This design was run with a modified .lib file in place of the original IHP SG13G2 PDK's. Gate delays, capacitances and power were changed (see the excerpt below), so these are not the results of the original IHP SG13G2. The PDK's .lef, .gds and wire RC files are unchanged.

[src/rtl/sdrd_pkg.sv]
// Shared types and constants for the SDRD byte receive path.
package sdrd_pkg;

    typedef enum logic {
        HUNT = 1'b0,
        DATA = 1'b1
    } rx_state_t;

    localparam logic [15:0] SYNC_WORD_DEFAULT = 16'h4489;
    localparam int unsigned BYTE_W            = 8;

endpackage

[src/rtl/sdrd_byte_rx_if.sv]
// Bit-stream input, host pop/clear strobes and receive status outputs.
interface sdrd_byte_rx_if;
    import sdrd_pkg::*;

    logic              bit_vld;
    logic              sdrd;
    logic              rd_pop;
    logic              clr_ovr;
    logic [BYTE_W-1:0] rd_data;
    logic              rd_avail;
    logic              in_sync;
    logic              overrun;
    logic              frame_done;

    modport master (
        output bit_vld, sdrd, rd_pop, clr_ovr,
        input  rd_data, rd_avail, in_sync, overrun, frame_done
    );

    modport slave (
        input  bit_vld, sdrd, rd_pop, clr_ovr,
        output rd_data, rd_avail, in_sync, overrun, frame_done
    );

endinterface

[src/rtl/sdrd_byte_fifo.sv]
// Small synchronous byte FIFO; a push into a full FIFO is dropped and flagged.
module sdrd_byte_fifo
    import sdrd_pkg::*;
#(
    parameter int unsigned DEPTH = 4,
    parameter int unsigned W     = BYTE_W
) (
    input  logic         clk,
    input  logic         rst_n,
    input  logic         push_i,
    input  logic [W-1:0] din_i,
    input  logic         pop_i,
    output logic [W-1:0] dout_o,
    output logic         full_o,
    output logic         empty_o,
    output logic         drop_o
);
    localparam int unsigned AW = $clog2(DEPTH);

    logic [AW:0]  wr_ptr_q, rd_ptr_q;
    logic [W-1:0] mem_q [DEPTH];
    logic         do_push, do_pop;

    assign empty_o = (wr_ptr_q == rd_ptr_q);
    assign full_o  = (wr_ptr_q[AW] != rd_ptr_q[AW]) &&
                     (wr_ptr_q[AW-1:0] == rd_ptr_q[AW-1:0]);
    assign do_pop  = pop_i && !empty_o;
    // A pop in the same cycle frees the slot, so a push while full still lands.
    assign do_push = push_i && (!full_o || do_pop);
    assign drop_o  = push_i && full_o && !pop_i;
    assign dout_o  = empty_o ? '0 : mem_q[rd_ptr_q[AW-1:0]];

    // Pointer and storage update.
    always_ff @(posedge clk or negedge rst_n) begin
        if (!rst_n) begin
            wr_ptr_q <= '0;
            rd_ptr_q <= '0;
            for (int unsigned i = 0; i < DEPTH; i++) begin
                mem_q[i] <= '0;
            end
        end else begin
            if (do_push) begin
                mem_q[wr_ptr_q[AW-1:0]] <= din_i;
                wr_ptr_q                <= wr_ptr_q + 1'b1;
            end
            if (do_pop) begin
                rd_ptr_q <= rd_ptr_q + 1'b1;
            end
        end
    end

endmodule

[src/rtl/sdrd_byte_rx.sv]
// Sync-word hunt and MSB-first byte assembly feeding a byte FIFO.
module sdrd_byte_rx
    import sdrd_pkg::*;
#(
    parameter logic [15:0] SYNC_WORD  = SYNC_WORD_DEFAULT,
    parameter int unsigned FRAME_LEN  = 256,
    parameter int unsigned FIFO_DEPTH = 4
) (
    input logic           clk,
    input logic           rst_n,
    sdrd_byte_rx_if.slave bus
);
    localparam logic [15:0] LAST_IDX = 16'(FRAME_LEN - 1);

    rx_state_t         state_q;
    logic [15:0]       win_q, win_d;
    logic [7:0]        sh_q, sh_d;
    logic [2:0]        bit_cnt_q;
    logic [15:0]       byte_cnt_q;
    logic              in_sync_q, frame_done_q, ovr_q;
    logic              push;
    logic              fifo_full, fifo_empty, fifo_drop;
    logic [BYTE_W-1:0] fifo_dout;

    assign win_d = {win_q[14:0], bus.sdrd};
    assign sh_d  = {sh_q[6:0], bus.sdrd};
    assign push  = (state_q == DATA) && bus.bit_vld && (bit_cnt_q == 3'd7);

    sdrd_byte_fifo #(
        .DEPTH (FIFO_DEPTH),
        .W     (BYTE_W)
    ) u_fifo (
        .clk     (clk),
        .rst_n   (rst_n),
        .push_i  (push),
        .din_i   (sh_d),
        .pop_i   (bus.rd_pop),
        .dout_o  (fifo_dout),
        .full_o  (fifo_full),
        .empty_o (fifo_empty),
        .drop_o  (fifo_drop)
    );

    // Hunt/data state machine with its counters and registered status outputs.
    always_ff @(posedge clk or negedge rst_n) begin
        if (!rst_n) begin
            state_q      <= HUNT;
            win_q        <= '0;
            sh_q         <= '0;
            bit_cnt_q    <= '0;
            byte_cnt_q   <= '0;
            in_sync_q    <= 1'b0;
            frame_done_q <= 1'b0;
        end else begin
            frame_done_q <= 1'b0;
            case (state_q)
                HUNT: begin
                    if (bus.bit_vld) begin
                        win_q <= win_d;
                        if (win_d == SYNC_WORD) begin
                            state_q    <= DATA;
                            in_sync_q  <= 1'b1;
                            bit_cnt_q  <= '0;
                            byte_cnt_q <= '0;
                        end
                    end
                end
                DATA: begin
                    if (bus.bit_vld) begin
                        sh_q      <= sh_d;
                        bit_cnt_q <= bit_cnt_q + 3'd1;
                        if (bit_cnt_q == 3'd7) begin
                            if (byte_cnt_q == LAST_IDX) begin
                                frame_done_q <= 1'b1;
                                state_q      <= HUNT;
                                in_sync_q    <= 1'b0;
                                win_q        <= '0;
                            end else begin
                                byte_cnt_q <= byte_cnt_q + 16'd1;
                            end
                        end
                    end
                end
                default: state_q <= HUNT;
            endcase
        end
    end

    // Sticky overrun: a drop wins over a same-cycle clear.
    always_ff @(posedge clk or negedge rst_n) begin
        if (!rst_n) begin
            ovr_q <= 1'b0;
        end else if (fifo_drop) begin
            ovr_q <= 1'b1;
        end else if (bus.clr_ovr) begin
            ovr_q <= 1'b0;
        end
    end

    a_drop_only_when_full : assert property (@(posedge clk) disable iff (!rst_n)
        fifo_drop |-> fifo_full);

    assign bus.rd_data    = fifo_dout;
    assign bus.rd_avail   = !fifo_empty;
    assign bus.in_sync    = in_sync_q;
    assign bus.overrun    = ovr_q;
    assign bus.frame_done = frame_done_q;

endmodule
[src/flat_wrapper.sv]
// flat-port wrapper written by rule: the top's interface ports become plain ports
module sdrd_byte_rx_flat import sdrd_pkg::*;
#(
    parameter logic [15:0] SYNC_WORD  = SYNC_WORD_DEFAULT,
    parameter int unsigned FRAME_LEN  = 256,
    parameter int unsigned FIFO_DEPTH = 4
)
  (clk, rst_n, bus_bit_vld, bus_sdrd, bus_rd_pop, bus_clr_ovr, bus_rd_data, bus_rd_avail, bus_in_sync, bus_overrun, bus_frame_done);
  sdrd_byte_rx_if bus_i ();
  input logic clk;
  input logic rst_n;
  input wire logic [$bits(bus_i.bit_vld)-1:0] bus_bit_vld;
  input wire logic [$bits(bus_i.sdrd)-1:0] bus_sdrd;
  input wire logic [$bits(bus_i.rd_pop)-1:0] bus_rd_pop;
  input wire logic [$bits(bus_i.clr_ovr)-1:0] bus_clr_ovr;
  output wire logic [$bits(bus_i.rd_data)-1:0] bus_rd_data;
  output wire logic [$bits(bus_i.rd_avail)-1:0] bus_rd_avail;
  output wire logic [$bits(bus_i.in_sync)-1:0] bus_in_sync;
  output wire logic [$bits(bus_i.overrun)-1:0] bus_overrun;
  output wire logic [$bits(bus_i.frame_done)-1:0] bus_frame_done;
  assign bus_i.bit_vld = bus_bit_vld;
  assign bus_i.sdrd = bus_sdrd;
  assign bus_i.rd_pop = bus_rd_pop;
  assign bus_i.clr_ovr = bus_clr_ovr;
  assign bus_rd_data = bus_i.rd_data;
  assign bus_rd_avail = bus_i.rd_avail;
  assign bus_in_sync = bus_i.in_sync;
  assign bus_overrun = bus_i.overrun;
  assign bus_frame_done = bus_i.frame_done;
  sdrd_byte_rx #(.SYNC_WORD(SYNC_WORD), .FRAME_LEN(FRAME_LEN), .FIFO_DEPTH(FIFO_DEPTH)) u_core (.clk(clk), .rst_n(rst_n), .bus(bus_i));
endmodule
[config.mk]
export PLATFORM = ihp-sg13g2
export DESIGN_NAME = sdrd_byte_rx_flat
export DESIGN_NICKNAME = d
export VERILOG_FILES = /design/src/rtl/sdrd_pkg.sv /design/src/rtl/sdrd_byte_rx_if.sv /design/src/rtl/sdrd_byte_fifo.sv /design/src/rtl/sdrd_byte_rx.sv /design/src/flat_wrapper.sv
export SDC_FILE = /design/constraint.sdc
export NUM_CORES = 1
export LEC_CHECK = 0
export BUFFER_PORTS_ARGS = -buffer_cell sg13g2_buf_2
export CORE_MARGIN = 20
export CORE_UTILIZATION = 53
export CTS_CLUSTER_SIZE = 4
export DETAILED_ROUTE_END_ITERATION = 6
export GPL_ROUTABILITY_DRIVEN = 0
export GPL_TIMING_DRIVEN = 0
export HOLD_SLACK_MARGIN = 0.12
export LIB_FILES = /design/modified/sg13g2_stdcell_typ_1p20V_25C.lib
export PLACE_DENSITY_LB_ADDON = 0.05
export SLEW_MARGIN = 40
export SYNTH_ARGS = -nofsm -noshare
export SYNTH_HDL_FRONTEND = slang
export SYNTH_SLANG_ARGS = --single-unit
[constraint.sdc]
create_clock -name clk -period 3.4 [get_ports clk]
set_clock_uncertainty 0.1 [all_clocks]
set_input_delay 0.85 -clock clk [delete_from_list [all_inputs] [get_ports clk]]
set_output_delay 0.85 -clock clk [all_outputs]
set_load 0.05 [all_outputs]
[ihp-sg13g2_excerpts/config.mk]
# Some lines of ihp-sg13g2/config.mk
# The design's config.mk overrides what is set with ?=.
export DONT_USE_CELLS += \
sg13g2_lgcp_1 \
sg13g2_sighold \
sg13g2_slgcp_1 \
sg13g2_dfrbp_2
export MIN_ROUTING_LAYER    ?= Metal2
export MAX_ROUTING_LAYER    ?= Metal5
[ihp-sg13g2_excerpts/tech.lef]
# Some lines of ihp-sg13g2/lef/sg13g2_tech.lef
LAYER Metal1
  TYPE ROUTING ;
  DIRECTION HORIZONTAL ;
  PITCH 0.42 ;
  WIDTH 0.16 ;
END Metal1
LAYER Metal2
  TYPE ROUTING ;
  DIRECTION VERTICAL ;
  PITCH 0.48 ;
  WIDTH 0.20 ;
END Metal2
LAYER Metal3
  TYPE ROUTING ;
  DIRECTION HORIZONTAL ;
  PITCH 0.42 ;
  WIDTH 0.20 ;
END Metal3
LAYER Metal4
  TYPE ROUTING ;
  DIRECTION VERTICAL ;
  PITCH 0.48 ;
  WIDTH 0.20 ;
END Metal4
LAYER Metal5
  TYPE ROUTING ;
  DIRECTION HORIZONTAL ;
  PITCH 0.42 ;
  WIDTH 0.20 ;
END Metal5
# Some lines of ihp-sg13g2/lef/sg13g2_stdcell.lef
SITE CoreSite
  CLASS CORE ;
  SIZE 0.48 BY 3.78 ;
END CoreSite
[ihp-sg13g2_excerpts/setRC.tcl]
# Some lines of ihp-sg13g2/setRC.tcl
# Resistance in kohm and capacitance in pF, per um of wire. Final timing uses extracted values instead.
set_layer_rc -layer Metal2 -resistance 2.53519E-03 -capacitance 1.69121E-04
set_layer_rc -layer Metal3 -resistance 1.54329E-03 -capacitance 1.82832E-04
set_layer_rc -layer Metal4 -resistance 6.31424E-04 -capacitance 1.66454E-04
set_layer_rc -layer Metal5 -resistance 6.84051E-04 -capacitance 8.57431E-05
set_wire_rc -signal -resistance 2.07259E-03 -capacitance 1.73072E-04
set_wire_rc -clock -resistance 2.48603E-03 -capacitance 1.44812E-04
[ihp-sg13g2_excerpts/modified/cells.lib]
/* Modified .lib (not the original IHP SG13G2 values) */
/* Excerpt of the modified library that the flow read. It holds, for a selection of cell families,
   the type with the most total area after synthesis of run 1. Some cells of the worst setup path
   after layout of run 1 are included. Some of that path's arcs have their delay table, with only
   the index points near the path's slews and loads. Where several tables fit an arc's edges, the
   slowest sets its delay; tables that set no delay on this path are left out. The other tables are
   samples, cut to their first index points. Everything else is left out. */
/* /design/modified/sg13g2_stdcell_typ_1p20V_25C.lib (modified) */
library (sg13g2_stdcell_typ_1p20V_25C) {
  delay_model : table_lookup;
  capacitive_load_unit (1,pf);
  leakage_power_unit : "1pW";
  time_unit : "1ns";
  voltage_unit : "1V";
  input_threshold_pct_fall : 50;
  input_threshold_pct_rise : 50;
  nom_voltage : 1.2;
  output_threshold_pct_fall : 50;
  output_threshold_pct_rise : 50;
  slew_lower_threshold_pct_fall : 20;
  slew_lower_threshold_pct_rise : 20;
  slew_upper_threshold_pct_fall : 80;
  slew_upper_threshold_pct_rise : 80;
  power_lut_template (POWER_7x7ds1) {
    variable_1 : input_transition_time;
    variable_2 : total_output_net_capacitance;
  }
  lu_table_template (TIMING_DELAY_7x7ds1) {
    variable_1 : input_net_transition;
    variable_2 : total_output_net_capacitance;
  }
  power_lut_template (passive_POWER_7x1ds1) {
    variable_1 : input_transition_time;
  }
  cell (sg13g2_a22oi_1) {
    area : 10.8486;
    cell_leakage_power : 320.778;
    pin (Y) {
      direction : "output";
      function : "!((A1*A2)+(B1*B2))";
      timing () {
        related_pin : "A1";
        timing_sense : negative_unate;
        timing_type : combinational;
        cell_rise (TIMING_DELAY_7x7ds1) {
          index_1 ("0.0186, 0.0966, 0.174");
          index_2 ("0.001, 0.0234");
          values ( \
            "0.0546161, 0.187406", \
            "0.0828483, 0.221045", \
            "0.099637, 0.249045" \
          );
        }
      }
    }
    pin (A1) {
      direction : "input";
      capacitance : 0.00319672;
      rise_capacitance : 0.00317299;
      fall_capacitance : 0.00322045;
    }
    pin (A2) {
      direction : "input";
      capacitance : 0.00318856;
      rise_capacitance : 0.00324147;
      fall_capacitance : 0.00313566;
    }
    pin (B1) {
      direction : "input";
      capacitance : 0.00312901;
      rise_capacitance : 0.0032703;
      fall_capacitance : 0.00298772;
    }
    pin (B2) {
      direction : "input";
      capacitance : 0.00310585;
      rise_capacitance : 0.00317115;
      fall_capacitance : 0.00304056;
    }
  }
  cell (sg13g2_and2_1) {
    area : 9.072;
    cell_leakage_power : 283.477;
    pin (X) {
      direction : "output";
      function : "(A*B)";
      timing () {
        related_pin : "B";
        timing_sense : positive_unate;
        timing_type : combinational;
        cell_fall (TIMING_DELAY_7x7ds1) {
          index_1 ("0.0186, 0.0966");
          index_2 ("0.001, 0.0234, 0.039");
          values ( \
            "0.0811071, 0.155714, 0.201984", \
            "0.128523, 0.204622, 0.251082" \
          );
        }
      }
    }
    pin (A) {
      direction : "input";
      capacitance : 0.00236458;
      rise_capacitance : 0.00236626;
      fall_capacitance : 0.00236289;
    }
    pin (B) {
      direction : "input";
      capacitance : 0.00235859;
      rise_capacitance : 0.00240823;
      fall_capacitance : 0.00230895;
    }
  }
  cell (sg13g2_buf_1) {
    area : 7.2576;
    pin (X) {
      direction : "output";
      function : "A";
      timing () {
        related_pin : "A";
        timing_sense : positive_unate;
        timing_type : combinational;
        cell_rise (TIMING_DELAY_7x7ds1) {
          index_1 ("0.0186, 0.0966, 0.174");
          index_2 ("0.001, 0.0234, 0.039, 0.0648, 0.108, 0.18");
          values ( \
            "0.0646112, 0.14991, 0.206558, 0.300065, 0.45626, 0.716583", \
            "0.107867, 0.193996, 0.250738, 0.344097, 0.500531, 0.760729", \
            "0.134924, 0.222013, 0.278646, 0.372163, 0.528388, 0.788979" \
          );
        }
      }
    }
    pin (A) {
      direction : "input";
      capacitance : 0.00205968;
      rise_capacitance : 0.00208638;
      fall_capacitance : 0.00203299;
    }
  }
  cell (sg13g2_buf_2) {
    area : 9.072;
    pin (X) {
      direction : "output";
      function : "A";
      timing () {
        related_pin : "A";
        timing_sense : positive_unate;
        timing_type : combinational;
        cell_fall (TIMING_DELAY_7x7ds1) {
          index_1 ("0.0186, 0.0966");
          index_2 ("0.0468, 0.078");
          values ( \
            "0.159338, 0.205018", \
            "0.208194, 0.253984" \
          );
        }
      }
    }
    pin (A) {
      direction : "input";
      capacitance : 0.00238353;
      rise_capacitance : 0.00242333;
      fall_capacitance : 0.00234372;
    }
  }
  cell (sg13g2_buf_4) {
    area : 14.5152;
    cell_leakage_power : 664.587;
    pin (X) {
      direction : "output";
      function : "A";
    }
    pin (A) {
      direction : "input";
      capacitance : 0.00336896;
      rise_capacitance : 0.00351187;
      fall_capacitance : 0.00322605;
    }
  }
  cell (sg13g2_dfrbpq_1) {
    area : 48.9888;
    cell_leakage_power : 1215.03;
    pin (Q) {
      direction : "output";
      function : "IQ";
      timing () {
        related_pin : "CLK";
        timing_sense : non_unate;
        timing_type : rising_edge;
        cell_rise (TIMING_DELAY_7x7ds1) {
          index_1 ("0.0186, 0.0966");
          index_2 ("0.001, 0.0234");
          values ( \
            "0.278235, 0.39437", \
            "0.345112, 0.46227" \
          );
        }
      }
    }
    pin (CLK) {
      direction : "input";
      capacitance : 0.00246502;
      rise_capacitance : 0.00264272;
      fall_capacitance : 0.00225769;
      internal_power () {
        rise_power (passive_POWER_7x1ds1) {
          index_1 ("0.0186, 0.0966, 0.174");
          values ( \
            "0.0151341, 0.0146049, 0.0146411" \
          );
        }
      }
    }
    pin (D) {
      direction : "input";
      capacitance : 0.00126346;
      rise_capacitance : 0.00125448;
      fall_capacitance : 0.00127245;
    }
    pin (RESET_B) {
      direction : "input";
      capacitance : 0.00452713;
      rise_capacitance : 0.00453597;
      fall_capacitance : 0.00451976;
    }
    ff (IQ,IQN) {
      clear : "RESET_B'";
      clocked_on : "CLK";
      next_state : "D";
    }
  }
  cell (sg13g2_inv_1) {
    area : 5.4432;
    cell_leakage_power : 126.636;
    pin (Y) {
      direction : "output";
      function : "!(A)";
      timing () {
        related_pin : "A";
        timing_sense : negative_unate;
        timing_type : combinational;
        cell_rise (TIMING_DELAY_7x7ds1) {
          index_1 ("0.0186, 0.0966, 0.174");
          index_2 ("0.001, 0.0234");
          values ( \
            "0.0271454, 0.112064", \
            "0.0525801, 0.16814", \
            "0.0652863, 0.21256" \
          );
        }
      }
    }
    pin (A) {
      direction : "input";
      capacitance : 0.00346961;
      rise_capacitance : 0.00353223;
      fall_capacitance : 0.00340701;
    }
  }
  cell (sg13g2_mux2_1) {
    area : 18.144;
    cell_leakage_power : 278.363;
    pin (X) {
      direction : "output";
      function : "(!S*A0)+(S*A1)";
      internal_power () {
        related_pin : "S";
        rise_power (POWER_7x7ds1) {
          index_1 ("0.0186, 0.0966");
          index_2 ("0.001, 0.0234");
          values ( \
            "0.0108921, 0.0113488", \
            "0.0107825, 0.0112161" \
          );
        }
      }
    }
    pin (A0) {
      direction : "input";
      capacitance : 0.00286397;
      rise_capacitance : 0.0029077;
      fall_capacitance : 0.00282022;
    }
    pin (A1) {
      direction : "input";
      capacitance : 0.00297115;
      rise_capacitance : 0.00301471;
      fall_capacitance : 0.00292759;
    }
    pin (S) {
      direction : "input";
      capacitance : 0.00520182;
      rise_capacitance : 0.00524949;
      fall_capacitance : 0.00515415;
    }
  }
  cell (sg13g2_mux4_1) {
    area : 38.1024;
    pin (X) {
      direction : "output";
      function : "(A0*(!S0*!S1))+(A1*(S0*!S1))+(A2*(!S0*S1))+(A3*(S0*S1))";
      timing () {
        related_pin : "S0";
        timing_sense : negative_unate;
        timing_type : combinational;
        when : "(A2 * !A3 * S1)";
        cell_fall (TIMING_DELAY_7x7ds1) {
          index_1 ("0.3294, 0.6408, 1.263");
          index_2 ("0.001, 0.0234, 0.039");
          values ( \
            "0.33247, 0.422657, 0.467159", \
            "0.394653, 0.48514, 0.529495", \
            "0.484947, 0.576035, 0.620781" \
          );
        }
      }
    }
    pin (A0) {
      direction : "input";
      capacitance : 0.00286587;
      rise_capacitance : 0.00291066;
      fall_capacitance : 0.00282109;
    }
    pin (A1) {
      direction : "input";
      capacitance : 0.00284253;
      rise_capacitance : 0.00288457;
      fall_capacitance : 0.00280051;
    }
    pin (A2) {
      direction : "input";
      capacitance : 0.00286448;
      rise_capacitance : 0.00290748;
      fall_capacitance : 0.00282148;
    }
    pin (A3) {
      direction : "input";
      capacitance : 0.00292809;
      rise_capacitance : 0.00296989;
      fall_capacitance : 0.00288629;
    }
    pin (S0) {
      direction : "input";
      capacitance : 0.00849624;
      rise_capacitance : 0.0101256;
      fall_capacitance : 0.00686691;
    }
    pin (S1) {
      direction : "input";
      capacitance : 0.00516859;
      rise_capacitance : 0.0052255;
      fall_capacitance : 0.00511168;
    }
  }
  cell (sg13g2_nand3_1) {
    area : 9.072;
    cell_leakage_power : 98.5188;
    pin (Y) {
      direction : "output";
      function : "!(A*B*C)";
      timing () {
        related_pin : "A";
        timing_sense : negative_unate;
        timing_type : combinational;
        cell_rise (TIMING_DELAY_7x7ds1) {
          index_1 ("0.0186, 0.0966");
          index_2 ("0.001, 0.0234, 0.039");
          values ( \
            "0.0409898, 0.14302, 0.212202", \
            "0.0788707, 0.211789, 0.283195" \
          );
        }
      }
    }
    pin (A) {
      direction : "input";
      capacitance : 0.00328294;
      rise_capacitance : 0.00332394;
      fall_capacitance : 0.00324193;
    }
    pin (B) {
      direction : "input";
      capacitance : 0.00343082;
      rise_capacitance : 0.003551;
      fall_capacitance : 0.00331064;
    }
    pin (C) {
      direction : "input";
      capacitance : 0.00339625;
      rise_capacitance : 0.00353428;
      fall_capacitance : 0.00325822;
    }
  }
  cell (sg13g2_nor2_1) {
    area : 7.2576;
    cell_leakage_power : 126.873;
    pin (Y) {
      direction : "output";
      function : "!(A+B)";
      timing () {
        related_pin : "A";
        timing_sense : negative_unate;
        timing_type : combinational;
        cell_rise (TIMING_DELAY_7x7ds1) {
          index_1 ("0.0186, 0.0966, 0.174");
          index_2 ("0.001, 0.0234");
          values ( \
            "0.0520154, 0.214417", \
            "0.0813571, 0.25301", \
            "0.0973003, 0.286683" \
          );
        }
      }
    }
    pin (A) {
      direction : "input";
      capacitance : 0.00264539;
      rise_capacitance : 0.0026206;
      fall_capacitance : 0.00267019;
    }
    pin (B) {
      direction : "input";
      capacitance : 0.00253958;
      rise_capacitance : 0.00260371;
      fall_capacitance : 0.00247545;
    }
  }
  cell (sg13g2_o21ai_1) {
    area : 9.072;
    cell_leakage_power : 219.087;
    pin (Y) {
      direction : "output";
      function : "!((A1+A2)*B1)";
      timing () {
        related_pin : "A1";
        timing_sense : negative_unate;
        timing_type : combinational;
        cell_rise (TIMING_DELAY_7x7ds1) {
          index_1 ("0.0186, 0.0966");
          index_2 ("0.001, 0.0234, 0.039");
          values ( \
            "0.0922413, 0.308605, 0.456758", \
            "0.131581, 0.353324, 0.501867" \
          );
        }
      }
    }
    pin (A1) {
      direction : "input";
      capacitance : 0.00300068;
      rise_capacitance : 0.00308312;
      fall_capacitance : 0.00291824;
    }
    pin (A2) {
      direction : "input";
      capacitance : 0.00297313;
      rise_capacitance : 0.00313951;
      fall_capacitance : 0.00280676;
    }
    pin (B1) {
      direction : "input";
      capacitance : 0.00285657;
      rise_capacitance : 0.00293666;
      fall_capacitance : 0.00277648;
    }
  }
  cell (sg13g2_or4_1) {
    area : 14.5152;
    cell_leakage_power : 143.966;
    pin (X) {
      direction : "output";
      function : "(A+B+C+D)";
      timing () {
        related_pin : "A";
        timing_sense : positive_unate;
        timing_type : combinational;
        cell_rise (TIMING_DELAY_7x7ds1) {
          index_1 ("0.0186, 0.0966");
          index_2 ("0.001, 0.0234, 0.039");
          values ( \
            "0.120239, 0.2442, 0.322849", \
            "0.196921, 0.32061, 0.399286" \
          );
        }
      }
    }
    pin (A) {
      direction : "input";
      capacitance : 0.00269136;
      rise_capacitance : 0.00270506;
      fall_capacitance : 0.00267767;
    }
    pin (B) {
      direction : "input";
      capacitance : 0.00259704;
      rise_capacitance : 0.00263354;
      fall_capacitance : 0.00256054;
    }
    pin (C) {
      direction : "input";
      capacitance : 0.00256297;
      rise_capacitance : 0.00261598;
      fall_capacitance : 0.00250996;
    }
    pin (D) {
      direction : "input";
      capacitance : 0.00247758;
      rise_capacitance : 0.00258603;
      fall_capacitance : 0.00236913;
    }
  }
  cell (sg13g2_xnor2_1) {
    area : 14.5152;
    cell_leakage_power : 463.545;
    pin (Y) {
      direction : "output";
      function : "!(A^B)";
      timing () {
        related_pin : "A";
        timing_sense : non_unate;
        timing_type : combinational;
        cell_rise (TIMING_DELAY_7x7ds1) {
          index_1 ("0.0186, 0.0966, 0.174");
          index_2 ("0.001, 0.0234, 0.039");
          values ( \
            "0.0962811, 0.329955, 0.489134", \
            "0.14503, 0.386892, 0.546716", \
            "0.175314, 0.43607, 0.597274" \
          );
        }
      }
      internal_power () {
        related_pin : "B";
        rise_power (POWER_7x7ds1) {
          index_1 ("0.0186, 0.0966, 0.174");
          index_2 ("0.001, 0.0234, 0.039");
          values ( \
            "0.00795466, 0.0079216, 0.00774113", \
            "0.00761747, 0.00777512, 0.00773681", \
            "0.00762305, 0.00778906, 0.00773407" \
          );
        }
      }
    }
    pin (A) {
      direction : "input";
      capacitance : 0.0053407;
      rise_capacitance : 0.00537223;
      fall_capacitance : 0.00530917;
    }
    pin (B) {
      direction : "input";
      capacitance : 0.00483389;
      rise_capacitance : 0.00485413;
      fall_capacitance : 0.00481366;
    }
  }
}
# results with the modified .lib
---- Word level (Yosys, flattened, before mapping) ----
Index checks and enable logic that the tools add are counted.
word-level totals
  bits in registers ....................... 83
  bits of input ports ..................... 6
  output and inout port bits .............. 12
  logic and storage cells ................. 94
operators by class
  add/subtract/negate cells ............... 4
  magnitude comparators ................... 3
  equality and inequality tests ........... 12
  muxes and demuxes ....................... 40
  bitwise gates (word level) .............. 3
  reductions and logical operators ........ 18
operators with widths
  kind                   number
  $mux 16                5
  $mux 15                4
  $bwmux 32              1
  $mux 8                 4
  $pmux 16 s2            1
  $pmux 15 s2            1
  $add 16x1->16 const B  1
  $bmux 8 s2             1
  $demux 8 s2            1
  $eq 16x15->1 const B   1
  $eq 16x8->1 const B    1
  $mux 1                 16
  $ne 2x2->1 const B     5
  $reduce_and 5->1       2
  $add 3x1->3 const B    3
  $mux 3                 3
  $logic_and 1x1->1      8
  $ge 3x3->1 const B     2
  $not 2->3              2
  $pmux 3 s2             1
  $pmux 1 s2             2
  $reduce_and 4->1       1
  $eq 3x3->1             1
  $eq 3x3->1 const B     1
  10 further kinds       12

---- Logic depth before layout (Yosys ltp) ----
Gate-level depths: netlist of run 1.
  depth after elaboration ................. 6
  depth in mapped cells ................... 7
  gate-level depth less buffers ........... 5

---- Hierarchy ----
A second synthesis of run 1 with hierarchy kept.
second synthesis, totals
  cell total of the unflattened synthesis .. 336
  area, all modules ....................... 7297.5 um2
by module, submodules not included
  module          times used  cells an instance  area each (um2)  sequential area each (um2)
  sdrd_byte_rx    1           214                4062.4           2204.5
  sdrd_byte_fifo  1           122                3235.1           1861.6

---- Least setup slack after synthesis of run 1 ----
No wires, ideal clock.
  path type ............................... register to output
  start ................................... register u_core.u_fifo.wr_ptr_q[1]
  end ..................................... output bus_rd_data[0]
  arrival time ............................ 1548 ps
  required time ........................... 2450 ps
  slack ................................... 902 ps
  cell stages (with the launch flop) ...... 6
  cells stage by stage .................... dfrbpq_1 xor2_1 nor2_1 nand2_1 buf_1 and2_1
on the way
  longest elaborated chain between the ends .. 2
ends and longest elaborated chain
  element                 line                  RTL
  from (decl)             sdrd_byte_fifo.sv:20  logic [AW:0] wr_ptr_q, rd_ptr_q;
  from (signal assigned)  sdrd_byte_fifo.sv:44  wr_ptr_q <= wr_ptr_q + 1'b1;
  $eq 3x3->1              sdrd_byte_fifo.sv:24  assign empty_o = (wr_ptr_q == rd_ptr_q);
  $mux 8                  sdrd_byte_fifo.sv:31  assign dout_o = empty_o ? '0 : mem_q[rd_ptr_q[AW-1:0]];
  to (decl)               flat_wrapper.sv:16    output wire logic [$bits(bus_i.rd_data)-1:0] bus_rd_data;
No other way between the ends.

---- Worst setup path after layout of run 1 ----
  start ................................... register u_core.u_fifo.rd_ptr_q[0]
  end ..................................... output bus_rd_data[5]
on the way
  longest elaborated chain between the ends .. 5
  elaborated cells between the ends (all ways) .. 6
ends and longest elaborated chain
  element                                    line                  RTL
  from (decl)                                sdrd_byte_fifo.sv:20
  from (signal assigned)                     sdrd_byte_fifo.sv:47  rd_ptr_q <= rd_ptr_q + 1'b1;
  $not 2->3 (implied by the code)            sdrd_byte_fifo.sv:31
  $bmux 8 s2                                 sdrd_byte_fifo.sv:31
  $mux 8 (implied by the code) (2 in a row)  sdrd_byte_fifo.sv:31
  $mux 8 *                                   sdrd_byte_fifo.sv:31
Mark *: on every way between the ends. The rest lies on a longest branch, timed or not. The select of a mux whose other input is x is not followed.

---- The excerpt's cells in the synthesized netlist of run 1 ----
instances and area
  cell              number  area (um2)
  dfrbpq_1          83      4066.1
  mux2_1            41      743.9
  mux4_1            8       304.8
  xnor2_1           16      232.2
  nor2_1            23      166.9
  a22oi_1           14      151.9
  inv_1             23      125.2
  and2_1            11      99.8
  nand3_1           9       81.6
  buf_4             3       43.5
  or4_1             3       43.5
  buf_1             5       36.3
  buf_2             4       36.3
  o21ai_1           4       36.3
  other types (14)  64      709.4
  all cells         311     6877.9

---- Cell delays on the worst setup path of the routed design of run 1 ----
Extracted parasitics: loads include the wires, and delays are computed at the effective capacitance, not at the whole load.
launch
  path type ............................... register to output
  launch clock arrival .................... 0.4409 ns
arcs
  cell      arc       edges         wire delay to the input (ns)  input transition (ns)  output load (pF)  cell delay (ns)  output arrival (ns)
  dfrbpq_1  CLK -> Q  rise -> rise  0.0000                        0.0481                 0.0154            0.3782           0.8191
  buf_1     A -> X    rise -> rise  0.0001                        0.1258                 0.0159            0.1755           0.9948
  buf_1     A -> X    rise -> rise  0.0001                        0.0964                 0.1100            0.5057           1.5006
  mux4_1    S0 -> X   rise -> fall  0.0026                        0.5836                 0.0032            0.3922           1.8954
  and2_1    B -> X    fall -> fall  0.0000                        0.0578                 0.0075            0.1268           2.0222
  buf_2     A -> X    fall -> fall  0.0001                        0.0461                 0.0522            0.1840           2.2063
end of the path
  arrival time ............................ 2.2070 ns
  required time ........................... 2.4500 ns
  slack ................................... 0.2430 ns

# results with the modified .lib
==> reports/qor.yml, run 1 <==
timing:
  rsz0062_at_grt: "no"
  drv_slew: 0
  max_slew_margin_pct: 76.7
  period_share_pct: 92.9
  layout_min_cycle_time_ns: 3.16
  drv_fanout: 1
  hold_slack_ns: 0.392
  worstMarginPinSlew_ns: 0.584
  final.setup.tns_ns: 0
  setup_viol: 0
  clock.fmax_mhz: 317
  finalHoldViolations: 0
  setup_slack_ns: 0.243
cells_and_area:
  n_fill_cell: 585
  seqCellArea_sq_um: 4070
  multi_input_area_sq_um: 2570
  layout_commonest_cell: "dfrbpq_1"
  final_nets: 378
  area_delta_synth_final_pct: 12.3
  drive_gt1_share_pct: 15.9
  layout_common_cells: "83 x dfrbpq_1, 41 x mux2_1, 35 x buf_2"
  diodes: 0
  finish.utilization_pct: 62.0
setup_path:
  cp_common_cell: "buf_1"
  cp_slowest_stage_delay_ns: 0.51
  rrSetupSlack_ns: 0.49
  worst-setup-path-type: "flop to output pin"
  endpoint_kind: "output pin"
  r2r-end: "u_core.u_fifo.mem_q[20]$_DFFE_PN0P_"
  critPathRequiredTime_ns: 2.45
  cp-start-kind: "flop"
  worstRegToRegCells: 10
  crit_arrival_ns: 2.21
  crit_path_cell_trace: "buf_1 > buf_1 > mux4_1 > and2_1 > buf_2"
  path_max_fanout: 8
  r2r-start: "u_core.state_q$_DFF_PN0_"
  cp_slowest_cell: "buf_1"
routing:
  wirelength_microns: 10000
  first_pass_iters: 4
  wl_per_cell_microns: 26.2
  antenna_left: 0
  vias: 2426
  drtIter0Drc: 92
  route.detailed.drc: 0
  via_per_inst: 6.33
synthesis:
  syn_inst: 311
  synthDistinctLibCells: 28
  synth_warnings: 1
  syn_avg_cell_area_sq_um: 22.1
  synth-seq-cells: 83
  syn-num-nets: 317
  ys_seq_area_share_pct: 59.1
  netlist_area_sq_um: 6880
global_routing:
  grt_pass1_vias: 2564
  overflow: 0
  grt_pass1_wl_microns: 16300
  antenna_found_initial: 0
  grtUsageTotal_pct: 6.15
  grt_max_degree: 17
power_and_ir_drop:
  power.density_nw_per_um2: 379
  power.total_uw: 2930
  ir_worst_vdd_v: 0.00421
  cellLeakagePower_uw: 0.551
clock_tree:
  cts_made_buffers: 17
  post_cts_resized: 0
  path_clk_slew_ns: 0.05
  ctsHoldBuffers: 0
  cts_tree: "done"
  clock-sinks: 83
  clkLatencyLatePin_ns: 0.44
  clock_path_buffers: 2
  postCtsSetupBuffers: 0
  clockRootBuffer: "buf_4"
  cts_max_level: 4
floorplanning:
  n_tap_cell: 0
  die_y_microns: 154
  core_sq_um: 12500
  start_util_pct: 55.2
  die_w_microns: 154
  fp-row-count: 29
  dieArea_sq_um: 23700
  ios: 18
outcome:
  violations: "max-fanout violations"
  status: "finished with violations"
placement:
  io_buffer_count: 17
  dpl_worst_slack_ns: 0.134
  dpl.hpwl_microns: 7030
flow_run:
  maxCapViolations: 0
hold_path:
  holdPathStages: 1
  hp-class: "flop to flop"
  hp-start: "u_core.win_q[14]$_DFFE_PN0P_"
  min_to: "u_core.win_q[14]$_DFFE_PN0P_"
[per-layer routing]
metal | track usage [%] | part of all wire [%] | routed length (microns) | vias to the layer above
Metal1 | - | - | - | 1294
Metal5 | 0 | 0 | 0 | -
Metal2 | 16.0 | 56 | 5580 | 1111
Metal4 | 0 | 0.85 | 85 | 0
Metal3 | 9.38 | 44 | 4360 | 21
[state kept, by name, summed over array words and instances, names as in the netlist]
name	cells
u_core.win_q	15
u_core.u_fifo.mem_q	32
u_core.u_fifo.rd_ptr_q	3
u_core.bus.in_sync	1
u_core.bus.overrun	1
u_core.bus.frame_done	1
u_core.u_fifo.wr_ptr_q	3
u_core.sh_q	7
u_core.bit_cnt_q	3
u_core.byte_cnt_q	16
u_core.state_q	1
[final cells by class]
class	count	area share (%)
multi-input cells	193	33.3
inverters	23	1.62
plain buffers	12	1.50
repair buffers	42	4.37
flip-flops and latches	83	52.6
clock buffers	30	6.60
[cell families (layout without fill, tap and decap cells)]
| kind of cell | count (synthesis) | in the layout | share of synthesized area [%] |
|---|---|---|---|
| compound gates | 26 | 26 | 4.24 |
| simple gates | 96 | 96 | 13.2 |
| buf+inv | 35 | 107 | 3.51 |
| flops | 83 | 83 | 59.1 |
| xor+xnor | 22 | 22 | 4.64 |
| mux | 49 | 49 | 15.2 |
[critical path: cells and delay by family, from the launching register on]
family | cells | cell delay (ns)
buffers and inverters | 3 | 0.87
multiplexers | 1 | 0.39
flip-flops | 1 | 0.38
AND/OR/NAND/NOR | 1 | 0.13
[per-stage QoR]
| stage | instances | instance area, sq um |
|---|---|---|
| 6_report | 383 | 7730 |
| 5_1_grt | 383 | 7730 |
| 4_1_cts | 383 | 7720 |
| 3_5_place_dp | 353 | 7210 |
| 3_3_place_gp | 328 | 7030 |
| 2_1_floorplan | 311 | 6880 |
[worst max-delay path by stage]
| stage | startpoint | to | slack (ns) | depth (start not counted) |
|---|---|---|---|---|
| floorplan | u_core.u_fifo.wr_ptr_q[1]$_DFFE_PN0P_ | bus_rd_data[0] | 0.90 | 5 |
| global placement | bus_bit_vld | u_core.byte_cnt_q[6]$_DFFE_PN0P_ | 0.50 | 7 |
| detailed placement | bus_bit_vld | u_core.u_fifo.mem_q[16]$_DFFE_PN0P_ | 0.13 | 9 |
| CTS | u_core.u_fifo.wr_ptr_q[1]$_DFFE_PN0P_ | bus_rd_data[5] | 0.16 | 7 |
| global route | u_core.u_fifo.wr_ptr_q[1]$_DFFE_PN0P_ | bus_rd_data[5] | 0.06 | 7 |
| finish | u_core.u_fifo.rd_ptr_q[0]$_DFFE_PN0P_ | bus_rd_data[5] | 0.24 | 5 |
[where the power goes]
group | switching [uW] | internal (uW)
Clock | 238 | 508
Sequential | 20.0 | 1880
Combinational | 107 | 177
[cell usage after synthesis, drive strengths merged]
cell type,number,area (sq um)
a21o,7,88.9
a21oi,1,14.5
a22oi,14,152
and2,11,99.8
and3,2,25.4
and4,2,29.0
buf,12,116
dfrbpq,83,4070
inv,23,125
mux2,41,744
mux4,8,305
nand2,12,90.7
nand2b,5,45.4
nand3,9,81.6
nand4,6,65.3
nor2,23,167
nor2b,5,45.4
nor3,11,99.8
nor4,6,109
o21ai,4,36.3
or2,1,9.07
or4,3,43.5
xnor2,16,232
xor2,6,87.1
(Power assumes the default switching activity.)
==> run 2: changes to the inputs <==
Settings changed: CORE_UTILIZATION 53 to 30.
# results with the modified .lib
==> run 2 against run 1 <==
  * The flow still finishes with violations (max-fanout violations)
  * Hold slack got worse by 0.0042 ns
  * Global-route usage decreased by 1.6 points
  * Register-to-register slack about the same
  * Die area increased by 55%
  * Final area increased by 4.6%
==> reports/qor.yml, run 2 (synthesized netlist as in run 1, its figures left out) <==
setup_path:
  cp_slowest_stage_delay_ns: 0.51
  crit_path_cell_trace: "buf_1 > buf_1 > mux4_1 > and2_1 > buf_2"
  worst-path-buf-inv: 3
  r2r-end: "u_core.u_fifo.mem_q[17]$_DFFE_PN0P_"
  cp_common_cell: "buf_1"
  timing.critical_path.max_delay_family: "buffers and inverters"
  cp-start-kind: "flop"
  worst-setup-path-type: "flop to output pin"
  r2r-start: "u_core.state_q$_DFF_PN0_"
  crit_arrival_ns: 2.15
  rrSetupSlack_ns: 0.49
  endpoint_kind: "output pin"
  cp_slowest_cell: "buf_1"
  critPathRequiredTime_ns: 2.45
  path_max_fanout: 8
  worstRegToRegCells: 10
timing:
  setup_slack_ns: 0.301
  final.setup.tns_ns: 0
  setup_viol: 0
  finalHoldViolations: 0
  period_share_pct: 91.2
  worstMarginPinSlew_ns: 0.604
  max_slew_margin_pct: 75.9
  clock.fmax_mhz: 323
  layout_min_cycle_time_ns: 3.10
  drv_slew: 0
  drv_fanout: 1
  rsz0062_at_grt: "no"
floorplanning:
  fp-row-count: 39
  die_y_microns: 191
  core_sq_um: 22300
  die_w_microns: 191
  start_util_pct: 30.9
  ios: 18
  n_tap_cell: 0
  dieArea_sq_um: 36600
clock_tree:
  path_clk_slew_ns: 0.04
  clkLatencyLatePin_ns: 0.39
  cts_made_buffers: 17
  clock-sinks: 83
  cts_tree: "done"
  clockRootBuffer: "buf_8"
  clock_path_buffers: 2
  ctsHoldBuffers: 0
  cts_max_level: 4
hold_path:
  holdPathStages: 1
  hp-class: "flop to flop"
  min_to: "u_core.win_q[14]$_DFFE_PN0P_"
  hp-start: "u_core.win_q[14]$_DFFE_PN0P_"
cells_and_area:
  area_delta_synth_final_pct: 17.4
  drive_gt1_share_pct: 16.0
  regMostFlops: "u_core.u_fifo.mem_q"
  layout_common_cells: "83 x dfrbpq_1, 41 x mux2_1, 34 x buf_2"
  largest_registers: "u_core.u_fifo.mem_q x32, u_core.byte_cnt_q x16, u_core.win_q x15"
  layout_commonest_cell: "dfrbpq_1"
  diodes: 0
  post_layout_nonfiller_instances: 382
  largest_reg_flops: 32
  final_nets: 377
  n_fill_cell: 1383
power_and_ir_drop:
  cellLeakagePower_uw: 1.41
  ir_worst_vdd_v: 0.00289
  power.total_uw: 3400
  power.density_nw_per_um2: 421
placement:
  dp.cells: 352
  dpl_worst_slack_ns: -0.0188
  io_buffer_count: 17
  dpl.hpwl_microns: 8010
flow_run:
  maxCapViolations: 0
routing:
  route.metal3.wl_microns: 5470
  route.detailed.drc: 0
  wirelength_metal2_microns: 5930
  antenna_left: 0
  via_per_inst: 6.26
  wl_metal4_microns: 69
  drtIter0Drc: 78
  wl_per_cell_microns: 30.0
  wirelength_microns: 11500
  first_pass_iters: 4
  vias: 2391
global_routing:
  grt_max_degree: 17
  antenna_found_initial: 0
  grt_pass1_wl_microns: 18200
  grt_pass1_vias: 2721
  overflow: 0
  grtUsageTotal_pct: 4.54
outcome:
  status: "finished with violations"
  violations: "max-fanout violations"
## run 2: cell count changes in the layout (fill, tap and decap cells not counted), sizes merged
| cell | change |
|---|---|
| buf | -1 |
## run 2: repair_timing
action | 4_1_cts | 5_1_grt
endpoints found under the setup margin | 0 | 8
setup buffers | 0 | 0
resized for setup | 0 | 1
## run 2: worst max-delay path by stage
| stage | start | to | slack, ns | cells past startpoint |
|---|---|---|---|---|
| 3_5_place_dp | bus_bit_vld | u_core.u_fifo.mem_q[16]$_DFFE_PN0P_ | -0.02 | 9 |
| 3_3_place_gp | bus_bit_vld | u_core.u_fifo.mem_q[18]$_DFFE_PN0P_ | 0.33 | 7 |
| 6_report | u_core.u_fifo.rd_ptr_q[0]$_DFFE_PN0P_ | bus_rd_data[1] | 0.30 | 5 |
| 2_1_floorplan | u_core.u_fifo.wr_ptr_q[1]$_DFFE_PN0P_ | bus_rd_data[0] | 0.90 | 5 |
| 5_1_grt | u_core.u_fifo.wr_ptr_q[1]$_DFFE_PN0P_ | bus_rd_data[0] | 0.06 | 7 |
| 4_1_cts | u_core.u_fifo.rd_ptr_q[0]$_DFFE_PN0P_ | bus_rd_data[1] | 0.21 | 5 |
## run 2: cell type report
cell class	count	area, sq um	share of cell area (%)
timing repair buffer	41	328	4.07
inverter	23	125	1.55
sequential	83	4070	50.3
clock buffer	30	867	10.7
multi-input combinational	193	2570	31.9
buffer	12	116	1.44
## run 2: report_power, final
group / total [uW] / switching (uW) / internal [uW]
clock network: 1220 / 300 / 922
registers: 1900 / 19.8 / 1880
logic: 281 / 105 / 175
total: 3400 / 425 / 2980
## run 2: worst register-to-register path, delay by kind of cell (launching register included)
family	cells	stage delay, ns
multiplexers	1	0.27
flip-flops	1	0.31
AND/OR/NAND/NOR	4	0.80
buffers and inverters	5	1.19
## run 2: per-stage QoR
stage / utilization, % / hold slack, ns / cell area [sq um]
6_report: 36.2 / 0.388 / 8080
5_1_grt: 36.2 / 0.413 / 8080
4_1_cts: 36.2 / 0.395 / 8070
3_5_place_dp: 32.3 / 0.375 / 7210
3_3_place_gp: 31.6 / 0.365 / 7030
2_1_floorplan: - / 0.350 / 6880
## run 2: per-layer routing
layer | vias to the layer above | GRT usage, % | part of all wire [%]
Metal5 | - | 0 | 0
Metal2 | 1085 | 10.4 | 52
Metal1 | 1301 | - | -
Metal3 | 5 | 8.02 | 48
Metal4 | 0 | 0 | 0.60
